`src/rtl/rca_seq_adder.sv`:
```
`timescale 1ns/1ps
// -----------------------------------------------------------------------------
// rca_seq_adder
//
// Multi-cycle wide adder. A single 4-bit ripple-carry slice is reused over
// N = WIDTH/4 clock cycles, least-significant slice first, with the carry
// held in a register between slices. Valid/ready handshakes on both sides.
//
// Optional feature macro: SUB_EN
//   defined   : sub=1 at the input handshake computes a-b (opB = ~b, carry-in
//               forced to 1); cout=1 then means "no borrow".
//   undefined : sub is accepted on the port but ignored; always a+b+cin.
//
// Parameters:
//   WIDTH      operand/result width, multiple of 4, >= 4 (default 16)
//
// Ports:
//   clk        clock, rising edge
//   rst        synchronous active-high reset
//   in_valid   operand request
//   in_ready   high while idle; operands accepted on in_valid && in_ready
//   a, b       operands, sampled on the input handshake
//   cin        carry-in, sampled on the input handshake
//   sub        subtract request, sampled on the input handshake
//   out_valid  result available (held until out_ready)
//   out_ready  consumer accepts the result
//   sum        registered result
//   cout       registered final carry-out
// -----------------------------------------------------------------------------
module rca_seq_adder #(
  parameter int WIDTH = 16
) (
  input  logic             clk,
  input  logic             rst,
  input  logic             in_valid,
  output logic             in_ready,
  input  logic [WIDTH-1:0] a,
  input  logic [WIDTH-1:0] b,
  input  logic             cin,
  input  logic             sub,
  output logic             out_valid,
  input  logic             out_ready,
  output logic [WIDTH-1:0] sum,
  output logic             cout
);

  localparam int N  = WIDTH / 4;
  localparam int KW = (N > 1) ? $clog2(N) : 1;
  localparam logic [KW-1:0] K_LAST = KW'(N - 1);

  typedef enum logic [1:0] {
    IDLE = 2'd0,
    RUN  = 2'd1,
    DONE = 2'd2
  } state_t;

  state_t             state_r;
  state_t             state_nxt_s;
  logic [KW-1:0]      k_r;
  logic               carry_r;
  logic [WIDTH-1:0]   opa_r;
  logic [WIDTH-1:0]   opb_r;
  logic [WIDTH-1:0]   sum_r;
  logic               cout_r;

  logic               accept_s;
  logic               last_slice_s;
  logic [KW+1:0]      shift_s;
  logic [3:0]         slice_a_s;
  logic [3:0]         slice_b_s;
  logic [4:0]         slice_t_s;
  logic [WIDTH-1:0]   sum_nxt_s;
  logic [WIDTH-1:0]   opb_cap_s;
  logic               carry_cap_s;

  // Handshake outputs are pure decodes of the registered state.
  assign in_ready  = (state_r == IDLE);
  assign out_valid = (state_r == DONE);
  assign sum       = sum_r;
  assign cout      = cout_r;

  assign accept_s     = in_valid && (state_r == IDLE);
  assign last_slice_s = (k_r == K_LAST);

`ifdef SUB_EN
  // Subtraction is a + ~b + 1; cin is overridden in that case.
  assign opb_cap_s   = sub ? ~b : b;
  assign carry_cap_s = sub ? 1'b1 : cin;
`else
  logic unused_sub_s;
  assign unused_sub_s = sub;
  assign opb_cap_s    = b;
  assign carry_cap_s  = cin;
`endif

  // Single 4-bit ripple slice selected by k; sum slice merged into the result.
  always_comb begin
    shift_s   = {k_r, 2'b00};
    slice_a_s = 4'(opa_r >> shift_s);
    slice_b_s = 4'(opb_r >> shift_s);
    slice_t_s = {1'b0, slice_a_s} + {1'b0, slice_b_s} + {4'b0000, carry_r};
    sum_nxt_s = (sum_r & ~(WIDTH'(4'hF) << shift_s))
              | (WIDTH'(slice_t_s[3:0]) << shift_s);
  end

  // Next-state logic for the IDLE -> RUN -> DONE sequence.
  always_comb begin
    state_nxt_s = state_r;
    case (state_r)
      IDLE: begin
        if (accept_s) begin
          state_nxt_s = RUN;
        end else begin
          state_nxt_s = IDLE;
        end
      end
      RUN: begin
        if (last_slice_s) begin
          state_nxt_s = DONE;
        end else begin
          state_nxt_s = RUN;
        end
      end
      DONE: begin
        if (out_ready) begin
          state_nxt_s = IDLE;
        end else begin
          state_nxt_s = DONE;
        end
      end
      default: begin
        state_nxt_s = IDLE;
      end
    endcase
  end

  // State register.
  always_ff @(posedge clk) begin
    if (rst) begin
      state_r <= IDLE;
    end else begin
      state_r <= state_nxt_s;
    end
  end

  // Operand capture, per-slice accumulation and carry chaining.
  always_ff @(posedge clk) begin
    if (rst) begin
      k_r     <= '0;
      carry_r <= 1'b0;
      opa_r   <= '0;
      opb_r   <= '0;
      sum_r   <= '0;
      cout_r  <= 1'b0;
    end else begin
      case (state_r)
        IDLE: begin
          if (accept_s) begin
            opa_r   <= a;
            opb_r   <= opb_cap_s;
            carry_r <= carry_cap_s;
            sum_r   <= '0;
            cout_r  <= 1'b0;
            k_r     <= '0;
          end
        end
        RUN: begin
          sum_r   <= sum_nxt_s;
          carry_r <= slice_t_s[4];
          if (last_slice_s) begin
            cout_r <= slice_t_s[4];
          end else begin
            k_r <= k_r + KW'(1'b1);
          end
        end
        DONE: begin
          // Result held until the consumer takes it.
        end
        default: begin
          k_r <= '0;
        end
      endcase
    end
  end

endmodule

```
`config.mk`:
```
export PLATFORM = ihp-sg13g2
export DESIGN_NAME = rca_seq_adder
export DESIGN_NICKNAME = d
export VERILOG_FILES = /design/src/rtl/rca_seq_adder.sv
export SDC_FILE = /design/constraint.sdc
export NUM_CORES = 1
export LEC_CHECK = 0
export ABC_AREA = 1
export BUFFER_PORTS_ARGS = -buffer_cell sg13g2_buf_4
export CORE_MARGIN = 25
export CORE_UTILIZATION = 30
export CTS_CLUSTER_SIZE = 8
export DETAILED_ROUTE_END_ITERATION = 10
export PLACE_DENSITY = 0.49
export SLEW_MARGIN = 20
export SYNTH_ARGS = -nofsm -noshare
export SYNTH_HDL_FRONTEND = slang
export SYNTH_SLANG_ARGS = --single-unit
```
`constraint.sdc`:
```
create_clock -name clk -period 3.8 [get_ports clk]
set_input_delay 0.57 -clock clk [delete_from_list [all_inputs] [get_ports clk]]
set_output_delay 0.57 -clock clk [all_outputs]
set_load 0.02 [all_outputs]
```
==> metrics.md, run 1 <==
| Metric | Value |
|---|---|
| Vias | 2406 |
| Placement Setup Slack | 1.92 ns |
| Initial Utilization | 0.307 |
| Startpoint Class | flip-flop |
| Fmax | 0.557 GHz |
| CP arrival | 1.92 ns |
| Reg power frac | 0.690 |
| Cells after Synth | 351 |
| Sequential-to-total area share from yosys stat | 0.518 |
| Cell area power density | 185 nW/um2 |
| DP Wirelength | 8.60 mm |
| Initial antenna violation count | 0 |
| Largest net degree at the start of global routing | 9 |
| Worst min path class | reg -> reg |
| FF+latch count, synth | 54 |
| Max-Slew Margin vs Limit | 0.895 |
| Internal | 956 uW |
| MaxCap Viol Count | 0 |
| Placed cell count | 466 |
| Pins over their fanout limit | 0 |
| IO Port Bufs | 55 |
| Post-route setup slack | 2.00 ns |
| # setup viols final | 0 |
| Ys Warns | 1 |
| Post-CTS sizing | 0 |
| Critical Path Max Stage Delay | 0.28 ns |
| Final worst-path cycle share | 0.472 |
| Well-Tap Cells | 0 |
| Worst path cell trace | buf_1 -> inv_1 -> nor2_2 -> nand2_1 -> nand2_1 -> nor2_1 -> nand2_1 -> nand2_2 -> o21ai_1 -> xor2_1 -> nand2_1 -> a21oi_1 |
| CP most frequent cell | nand2_1 |
| Distinct cells, synth | 20 |
| Row count | 34 |
| Vias per Instance | 5.04 |
| CTS Buf Count | 9 |
| Crit Path Category | reg -> reg |
| First-pass GRT wire length | 16.8 mm |
| Family with the most delay on the worst path | simple AND/OR/NAND/NOR gates |
| Drc violations | 0 |
| P_leak | 659 nW |
| Hold-fix buffers, CTS | 0 |
| Tmin final | 1.80 ns |
| Critical Path End Type | flip-flop |
| FILL cells | 1107 |
| GRT Util Overall | 0.0455 |
| Diode count | 0 |
| CTS H-Tree Depth | 3 |
| Final-report max-slew violation count | 0 |
| Nets@finish | 515 |
| Iter 0 DRT Violations | 84 |
| Total Die Area | 32600 um2 |
| Clk pwr share | 0.182 |
| Power share of the combinational group | 0.128 |
| Io pins | 57 |
| Peak VDD IR | 0.00209 V |
| Buffers and inverters on the worst path | 2 |
| Iteration count of the initial detailed-routing pass | 4 |
| Chip Height | 181 um |
| Area of the multi-input gates | 1980 um2 |
| Switch share | 0.197 |
| Die width | 181 um |
| CP max FO | 6 |
| Final Hold Viols | 0 |
| Fraction of layout cells with a size suffix above 1 | 0.180 |
| RSZ-0062 raised after global routing | false |
| Setup TNS Final | 0 ns |
| Final RePlAce weighted congestion | 0.488 |
| Worst-Margin Slew | 0.263 ns |
| Status | finished, final reports clean |
| Worst-Skew Late Latency | 0.25 ns |
| Worst path required time | 3.92 ns |
| Vias in the first global route | 2647 |
| Mapped Area | 5110 um2 |
| Seq. cell area | 2650 um2 |
| Layout Utilization | 0.387 |
| Non-filler instance count after layout | 477 |
| Synth-to-Final Area Change | 26.3% |
| WL/cell | 22.2 um |
| Worst hold slack | 0.289 ns |
| Skew final | 0.00528 ns |
| Clk sinks | 54 |
| CTS Buffer Depth | 2 |
| Clk root buf | buf_4 |
| Clk pin slew, worst setup/hold paths | 0.05 ns |
| TritonCTS clock tree | built |
| Total grt overflow | 0 |
| Antenna Violating Nets Remaining | 0 |
| CP max stage cell | xor2_1 |
| Syn_area_per_cell | 14.6 um2 |
| Switching pwr | 235 uW |
| Final wirelength | 10.6 mm |
| Core Region | 16700 um2 |
| Post CTS Setup Buffer Count | 0 |
## flip-flops by register name, summed over array words and instances (netlist names)
| register | cells |
|---|---|
| sum | 16 |
| state_r | 2 |
| opb_r | 16 |
| carry_r | 1 |
| k_r | 2 |
| opa_r | 16 |
| cout | 1 |
## path summary, 6_finish.rpt
check / startpoint / endpoint / slack, ns / cells past startpoint
max: k_r[0] / sum[14] / 2.00 / 12
min: opb_r[14] / opb_r[14] / 0.29 / 2
max reg2reg: k_r[0] / sum[14] / 2.00 / 12
min reg2reg: opb_r[14] / opb_r[14] / 0.29 / 2
## Yosys cell counts
library cell / count / area, um2
xnor2_1: 1 / 14.5
a21o_1: 1 / 12.7
nor2_2: 3 / 32.7
dfrbpq_1: 54 / 2650
nor2_1: 12 / 87.1
nand2b_1: 5 / 45.4
tiehi: 1 / 7.26
a21oi_1: 65 / 590
nor3_1: 1 / 9.07
nand3_1: 12 / 109
inv_2: 2 / 14.5
nand2_1: 47 / 341
a22oi_1: 4 / 43.4
inv_1: 58 / 316
buf_1: 14 / 102
o21ai_1: 48 / 435
nand2_2: 13 / 142
a21oi_2: 4 / 58.1
buf_8: 2 / 47.2
xor2_1: 4 / 58.1
## per-layer routing
layer	track usage	vias to the layer above	wire, um
Metal1	-	1378	-
Metal2	0.106	1026	5470
Metal3	0.0784	2	5130
Metal4	0	0	10
Metal5	0	-	0
## power by group through the flow
stage | Clock, mW | Combinational, mW | Sequential, mW
after floorplan | 0 | 0.0940 | 0.832
after global placement | 0 | 0.153 | 0.833
after detailed placement | 0 | 0.155 | 0.834
after CTS | 0.228 | 0.155 | 0.822
after global routing | 0.247 | 0.175 | 0.824
final | 0.217 | 0.153 | 0.822
## worst reg2reg max path, stage by stage, from the launching register on
cell and delay [ns]:
dfrbpq_1 0.24, buf_1 0.18, inv_1 0.13, nor2_2 0.19, nand2_1 0.09, nand2_1 0.05, nor2_1 0.06, nand2_1 0.06
nand2_2 0.07, o21ai_1 0.16, xor2_1 0.28, nand2_1 0.10, a21oi_1 0.07
## placed cells by master, fill, tap and decap left out, drive strengths merged
| cell type | instances |
|---|---|
| buf | 87 |
| a21oi | 69 |
| inv | 62 |
| nand2 | 60 |
| dfrbpq | 54 |
| tiehi | 54 |
| o21ai | 48 |
| nor2 | 15 |
| nand3 | 12 |
| nand2b | 5 |
| a22oi | 4 |
| xor2 | 4 |
| xnor2 | 1 |
| nor3 | 1 |
| a21o | 1 |
## kinds of logic (layout without fill, tap and decap cells)
kind of cell,count (synthesis),in the layout,share of synthesized area
flip-flops,54,54,0.518
XOR/XNOR,5,5,0.0142
other,1,54,0.00142
AND/OR/NAND/NOR,93,93,0.150
AO/OA/AOI/OAI,122,122,0.223
buffers and inverters,76,149,0.0938
## final cells by class
| type | instances | share of cell area |
|---|---|---|
| Timing Repair Buffer | 78 | 0.150 |
| Clock inverter | 2 | 0.00169 |
| Sequential cell | 54 | 0.410 |
| Multi-Input combinational cell | 220 | 0.307 |
| Clock buffer | 9 | 0.0202 |
| Tie cell | 54 | 0.0607 |
| Inverter | 60 | 0.0512 |
## metrics by stage
| step | total power [mW] | area [um2] |
|---|---|---|
| floorplan | 0.926 | 5490 |
| global placement | 0.986 | 6310 |
| detailed placement | 0.989 | 6310 |
| CTS | 1.21 | 6450 |
| global route | 1.25 | 6450 |
| finish | 1.19 | 6450 |
Power figures use the tool's default switching activity.
==> inputs of run 2 (changes only) <==
--- a/config.mk
+++ b/config.mk
@@ -11,7 +11,7 @@
 export CORE_UTILIZATION = 30
 export CTS_CLUSTER_SIZE = 8
 export DETAILED_ROUTE_END_ITERATION = 10
-export PLACE_DENSITY = 0.49
+export PLACE_DENSITY = 0.5
 export SLEW_MARGIN = 20
 export SYNTH_ARGS = -nofsm -noshare
 export SYNTH_HDL_FRONTEND = slang
==> constraint.sdc (replaced) <==
create_clock -name clk -period 1.6 [get_ports clk]
set_input_delay 0.24 -clock clk [delete_from_list [all_inputs] [get_ports clk]]
set_output_delay 0.24 -clock clk [all_outputs]
set_load 0.02 [all_outputs]
==> run 2 against run 1 <==
Compared with the run above:
- non-clock buffer count increased by 18
- global-route usage about the same
- final area increased by 2.3%
- routed wire length decreased by 0.55%
- sequential power increased by 140%
- die area unchanged
- worst setup slack got worse by 1.9 ns
- clock skew increased by 0.0046 ns
- cell count increased by 3.8%
- count of clock-buffer cells in the layout unchanged
- combinational power increased by 150%
- via count increased by 4.3%
- largest power group unchanged
- highest routed layer unchanged
==> metrics.md, run 2 (synthesis results as in run 1) <==
| Metric | Value |
|---|---|
| Top Usage Layer GRT | Metal2 |
| Largest net degree at the start of global routing | 9 |
| Fmax | 0.683 GHz |
| CTS Buffer Depth | 2 |
| Status | finished, final reports clean |
| TritonCTS clock tree | built |
| Drc violations | 0 |
| Startpoint Class | flip-flop |
| P_leak | 654 nW |
| GRT Util Overall | 0.0450 |
| Metal2 usage | 0.112 |
| Metal3 Use GR | 0.0724 |
| Clk pin slew, worst setup/hold paths | 0.06 ns |
| Critical Path End Type | flip-flop |
| Max-Slew Margin vs Limit | 0.901 |
| Tmin final | 1.46 ns |
| Most frequent cells in the layout | a21oi_1, buf_4, inv_1 |
| Die width | 181 um |
| Worst min path class | in -> reg |
| Post-route setup slack | 0.136 ns |
| Final RePlAce weighted congestion | 0.489 |
| Total grt overflow | 0 |
| Cell area power density | 431 nW/um2 |
| Vias | 2510 |
| Row count | 34 |
| CTS H-Tree Depth | 3 |
| Io pins | 57 |
| Vias per Instance | 5.07 |
| Diode count | 0 |
| Core Region | 16700 um2 |
| Layout Utilization | 0.396 |
| Nets@finish | 533 |
| WL/cell | 21.3 um |
| Clk root buf | buf_4 |
| CP max FO | 6 |
| MaxCap Viol Count | 0 |
| Metal4 Use GR | 0 |
| Final wirelength | 10.6 mm |
| Vias in the first global route | 2631 |
| Setup TNS Final | 0 ns |
| Final-report max-slew violation count | 0 |
| CP arrival | 1.58 ns |
| DP Wirelength | 8.63 mm |
| First-pass GRT wire length | 16.8 mm |
| Initial Utilization | 0.307 |
| Clk sinks | 54 |
| Fraction of layout cells with a size suffix above 1 | 0.188 |
| Placed cell count | 478 |
| Worst-Skew Late Latency | 0.24 ns |
| Worst path required time | 1.71 ns |
| Worst-Margin Slew | 0.249 ns |
| Iter 0 DRT Violations | 92 |
| Skew final | 0.00986 ns |
| Non-filler instance count after layout | 495 |
| # setup viols final | 0 |
| RSZ-0062 raised after global routing | false |
| CTS Buf Count | 9 |
| Antenna Violating Nets Remaining | 0 |
| Synth-to-Final Area Change | 29.2% |
| Initial antenna violation count | 0 |
| Total Die Area | 32600 um2 |
| Crit Path Category | reg -> reg |
| Final worst-path cycle share | 0.915 |
| Iteration count of the initial detailed-routing pass | 4 |
| IO Port Bufs | 55 |
| Chip Height | 181 um |
| Well-Tap Cells | 0 |
| Peak VDD IR | 0.00575 V |
| Pins over their fanout limit | 0 |
| Placement Setup Slack | 0.0994 ns |
| Final Hold Viols | 0 |
-- run 2: cell types whose count changed in the layout (fill, tap and decap cells not counted) --
cell      change
buf_1        +13
buf_2         +4
buf_4         +1
dfrbpq_1      -2
dfrbpq_2      +2
-- run 2: cell type report --
cell class,instances,area [um2]
clock buffer,9,131
clock inverter,2,10.9
fill,1091,10100
inverter,60,330
multi-input combinational,220,1980
sequential,54,2650
tie,54,392
timing repair buffer,96,1110
-- run 2: repair_timing --
item                                   CTS  global route
hold buffers                             0             0
gates resized for setup                  0             2
setup buffers                            0             6
endpoints found under the hold margin    0             0
setup endpoints to repair                0             9
-- run 2: worst max-delay path, cell delays in order, from the launching register on --
cell,delay [ns]
dfrbpq_2,0.22
buf_1,0.10
nor2_2,0.14
a21oi_1,0.12
inv_1,0.04
nor2_1,0.03
nand2_1,0.05
nand2_2,0.07
o21ai_1,0.15
nand2_2,0.09
nand2_2,0.04
nand2_2,0.06
nand2_2,0.06
nand2_1,0.07
nand2_2,0.04
a21oi_2,0.05
-- run 2: worst paths after layout --
check                           startpoint         to  slack [ns]  cells past startpoint
worst max-delay path                k_r[0]     sum[3]        0.14                     15
worst min-delay path                   rst     sum[6]        0.15                      2
worst max register to register      k_r[0]     sum[3]        0.14                     15
worst min register to register   opa_r[15]  opa_r[15]        0.29                      2
-- run 2: power breakdown --
group / total, mW / switching (mW) / internal (mW)
Sequential: 1.95 / 0.0325 / 1.92
Combinational: 0.381 / 0.226 / 0.155
Clock: 0.507 / 0.295 / 0.212
Total: 2.84 / 0.553 / 2.29
-- run 2: metrics by stage --
stage	total power, mW	cell area, um2	hold WS [ns]
after floorplan	2.20	5490	0.266
final	2.84	6600	0.149
after global placement	2.35	6400	0.279
after CTS	2.86	6550	0.135
after detailed placement	2.36	6410	0.282
after global routing	2.97	6600	0.120
-- run 2: metal layers --
metal	part of all wire	wire length, um
Metal3	0.44	4690
Metal2	0.55	5790
Metal4	0.0066	70
Metal5	0	0
==> inputs of run 3 (changes only) <==
--- a/config.mk
+++ b/config.mk
@@ -12,6 +12,7 @@
 export CTS_CLUSTER_SIZE = 8
 export DETAILED_ROUTE_END_ITERATION = 10
 export PLACE_DENSITY = 0.5
+export REMOVE_ABC_BUFFERS = 1
 export SLEW_MARGIN = 20
 export SYNTH_ARGS = -nofsm -noshare
 export SYNTH_HDL_FRONTEND = slang
==> run 3 against run 2 <==
Compared with the run above:
- critical path depth decreased by 3
- cell count shrank 1.2%
- routed wire length decreased by 1.6%
- utilization fell by 0.15 points
- sequential cell count is the same
- final area shrank 0.38%
- count of clock-buffer cells in the layout did not move
- critical endpoint is now sum[10]
- highest routed layer is now Metal5
==> metrics.md, run 3 (synthesis results as in run 1) <==
| Metric | Value |
|---|---|
| Seq. cell area | 2650 um2 |
| # setup viols final | 0 |
| Status | finished, final reports clean |
| Tmin final | 1.45 ns |
| Worst-Margin Slew | 0.272 ns |
| Diode count | 0 |
| Iter 0 DRT Violations | 80 |
| Switching pwr | 541 uW |
| Vias | 2449 |
| Total grt overflow | 0 |
| Internal | 2.29 mW |
| Worst path required time | 1.71 ns |
| First-pass GRT wire length | 16.4 mm |
| Crit Path Category | reg -> reg |
| Crit path launch | k_r[1] |
| Cell area power density | 430 nW/um2 |
| Final-report max-slew violation count | 0 |
| Initial Utilization | 0.307 |
| Crit path to | sum[10] |
| Total power | 2.83 mW |
| Total Die Area | 32600 um2 |
| Reg-to-reg critical path endpoint | sum[10] |
| FILL cells | 1102 |
| CTS H-Tree Depth | 3 |
| WL Metal3 | 5.08 mm |
| Nets@finish | 527 |
| IO Port Bufs | 55 |
| TritonCTS clock tree | built |
| Die width | 181 um |
| DP Wirelength | 8.45 mm |
| Final RePlAce weighted congestion | 0.488 |
| CP arrival | 1.56 ns |
| Synth-to-Final Area Change | 28.7% |
| CTS Buffer Depth | 2 |
| Vias in the first global route | 2605 |
| P_leak | 651 nW |
| Vias per Instance | 5.01 |
| Critical Path End Type | flip-flop |
| MaxCap Viol Count | 0 |
| Core Region | 16700 um2 |
| Well-Tap Cells | 0 |
| Largest net degree at the start of global routing | 9 |
| Setup TNS Final | 0 ns |
| Most frequent cells in the layout | a21oi_1, buf_4, inv_1 |
| Final wirelength | 10.4 mm |
| WL Metal4 | 72 um |
| Worst reg-to-reg setup slack | 0.15 ns |
| Pins over their fanout limit | 0 |
| Chip Height | 181 um |
| Worst-Skew Late Latency | 0.24 ns |
| Fmax | 0.688 GHz |
| Clk pin slew, worst setup/hold paths | 0.05 ns |
| Worst min path class | in -> reg |
| CTS Buf Count | 9 |
| Wire length on Metal2 | 5.24 mm |
| Peak VDD IR | 0.00609 V |
| Worst hold stages | 2 |
| Power share of the combinational group | 0.134 |
| Commonest non-fill, non-tap cell in the layout | a21oi_1 |
| Clk sinks | 54 |
| Row count | 34 |
| Area of the multi-input gates | 1980 um2 |
| RSZ-0062 raised after global routing | false |
| Skew final | 0.00463 ns |
| Clk root buf | buf_4 |
| Max-Slew Margin vs Limit | 0.891 |
| Final Hold Viols | 0 |
| Antenna Violating Nets Remaining | 0 |
| Startpoint Class | flip-flop |
| CP max FO | 6 |
| Cell depth of the worst flop-to-flop path | 12 |
| Final worst-path cycle share | 0.908 |
| Iteration count of the initial detailed-routing pass | 4 |
| Crit Reg-Reg Startpoint | k_r[1] |
| Initial antenna violation count | 0 |
| Switch share | 0.191 |
| Reg power frac | 0.691 |
| Clk pwr share | 0.175 |
| Fraction of layout cells with a size suffix above 1 | 0.200 |
| GRT Util Overall | 0.0439 |
| Io pins | 57 |
| Drc violations | 0 |
| WL/cell | 21.2 um |
==> run 3: cell count changes in the layout (fill, tap and decap cells not counted) <==
cell	change
buf_2	+4
buf_4	-1
buf_1	-10
inv_2	+1
buf_8	+1
inv_1	-1
==> run 3: timing repair <==
| action | in CTS | in global routing |
|---|---|---|
| hold buffers | 0 | 0 |
| endpoints found under the setup margin | 0 | 12 |
| setup buffers | 0 | 3 |
| resized for setup | 0 | 4 |
==> run 3: metrics by stage <==
stage	util	worst slack (ns)	cell area, um2	hold slack, ns	instances
floorplan	-	-0.290	5350	0.267	388
global placement	0.384	0.0725	6400	0.275	475
detailed placement	0.384	0.0481	6400	0.280	475
CTS	0.393	0.0210	6540	0.144	486
global route	0.395	0.000407	6580	0.131	489
finish	0.395	0.147	6580	0.153	489
==> run 3: worst min path at each step <==
stage,start,endpoint,slack (ns)
after global placement,opb_r[11],opb_r[11],0.28
after CTS,rst,sum[7],0.14
after floorplan,opa_r[12],opa_r[12],0.27
after detailed placement,opb_r[10],opb_r[10],0.28
after global routing,rst,sum[7],0.13
final,rst,sum[7],0.15
==> run 3: layout make-up <==
| type | instances | share of cell area |
|---|---|---|
| tie | 54 | 0.0596 |
| sequential | 54 | 0.403 |
| multi-input combinational | 220 | 0.301 |
| inverter | 60 | 0.0505 |
| clock inverter | 2 | 0.00166 |
| timing repair buffer | 90 | 0.165 |
| clock buffer | 9 | 0.0199 |
==> run 3: worst max-delay path: stages, from the launching register on <==
cell and delay (ns):
dfrbpq_2 0.24, buf_1 0.14, nand3_1 0.11, nand2_1 0.05, nor2_1 0.05, nor2_1 0.10, a21oi_2 0.06, o21ai_1 0.10
buf_2 0.11, xor2_1 0.11, buf_2 0.12, o21ai_1 0.07, a21oi_1 0.07
==> run 3: power by group through the flow <==
stage          Sequential, mW  Clock, mW  Combinational [mW]
2_1_floorplan            1.98          0               0.205
3_3_place_gp             1.98          0               0.371
3_5_place_dp             1.98          0               0.375
4_1_cts                  1.96      0.519               0.376
5_1_grt                  1.96      0.570               0.431
6_report                 1.96      0.495               0.379
==> run 3: layer usage <==
layer,up-vias,part of all wire,track usage
Metal3,24,0.49,0.0768
Metal5,-,0.000096,0
Metal2,1025,0.50,0.101
Metal4,2,0.0069,0
Metal1,1398,-,-
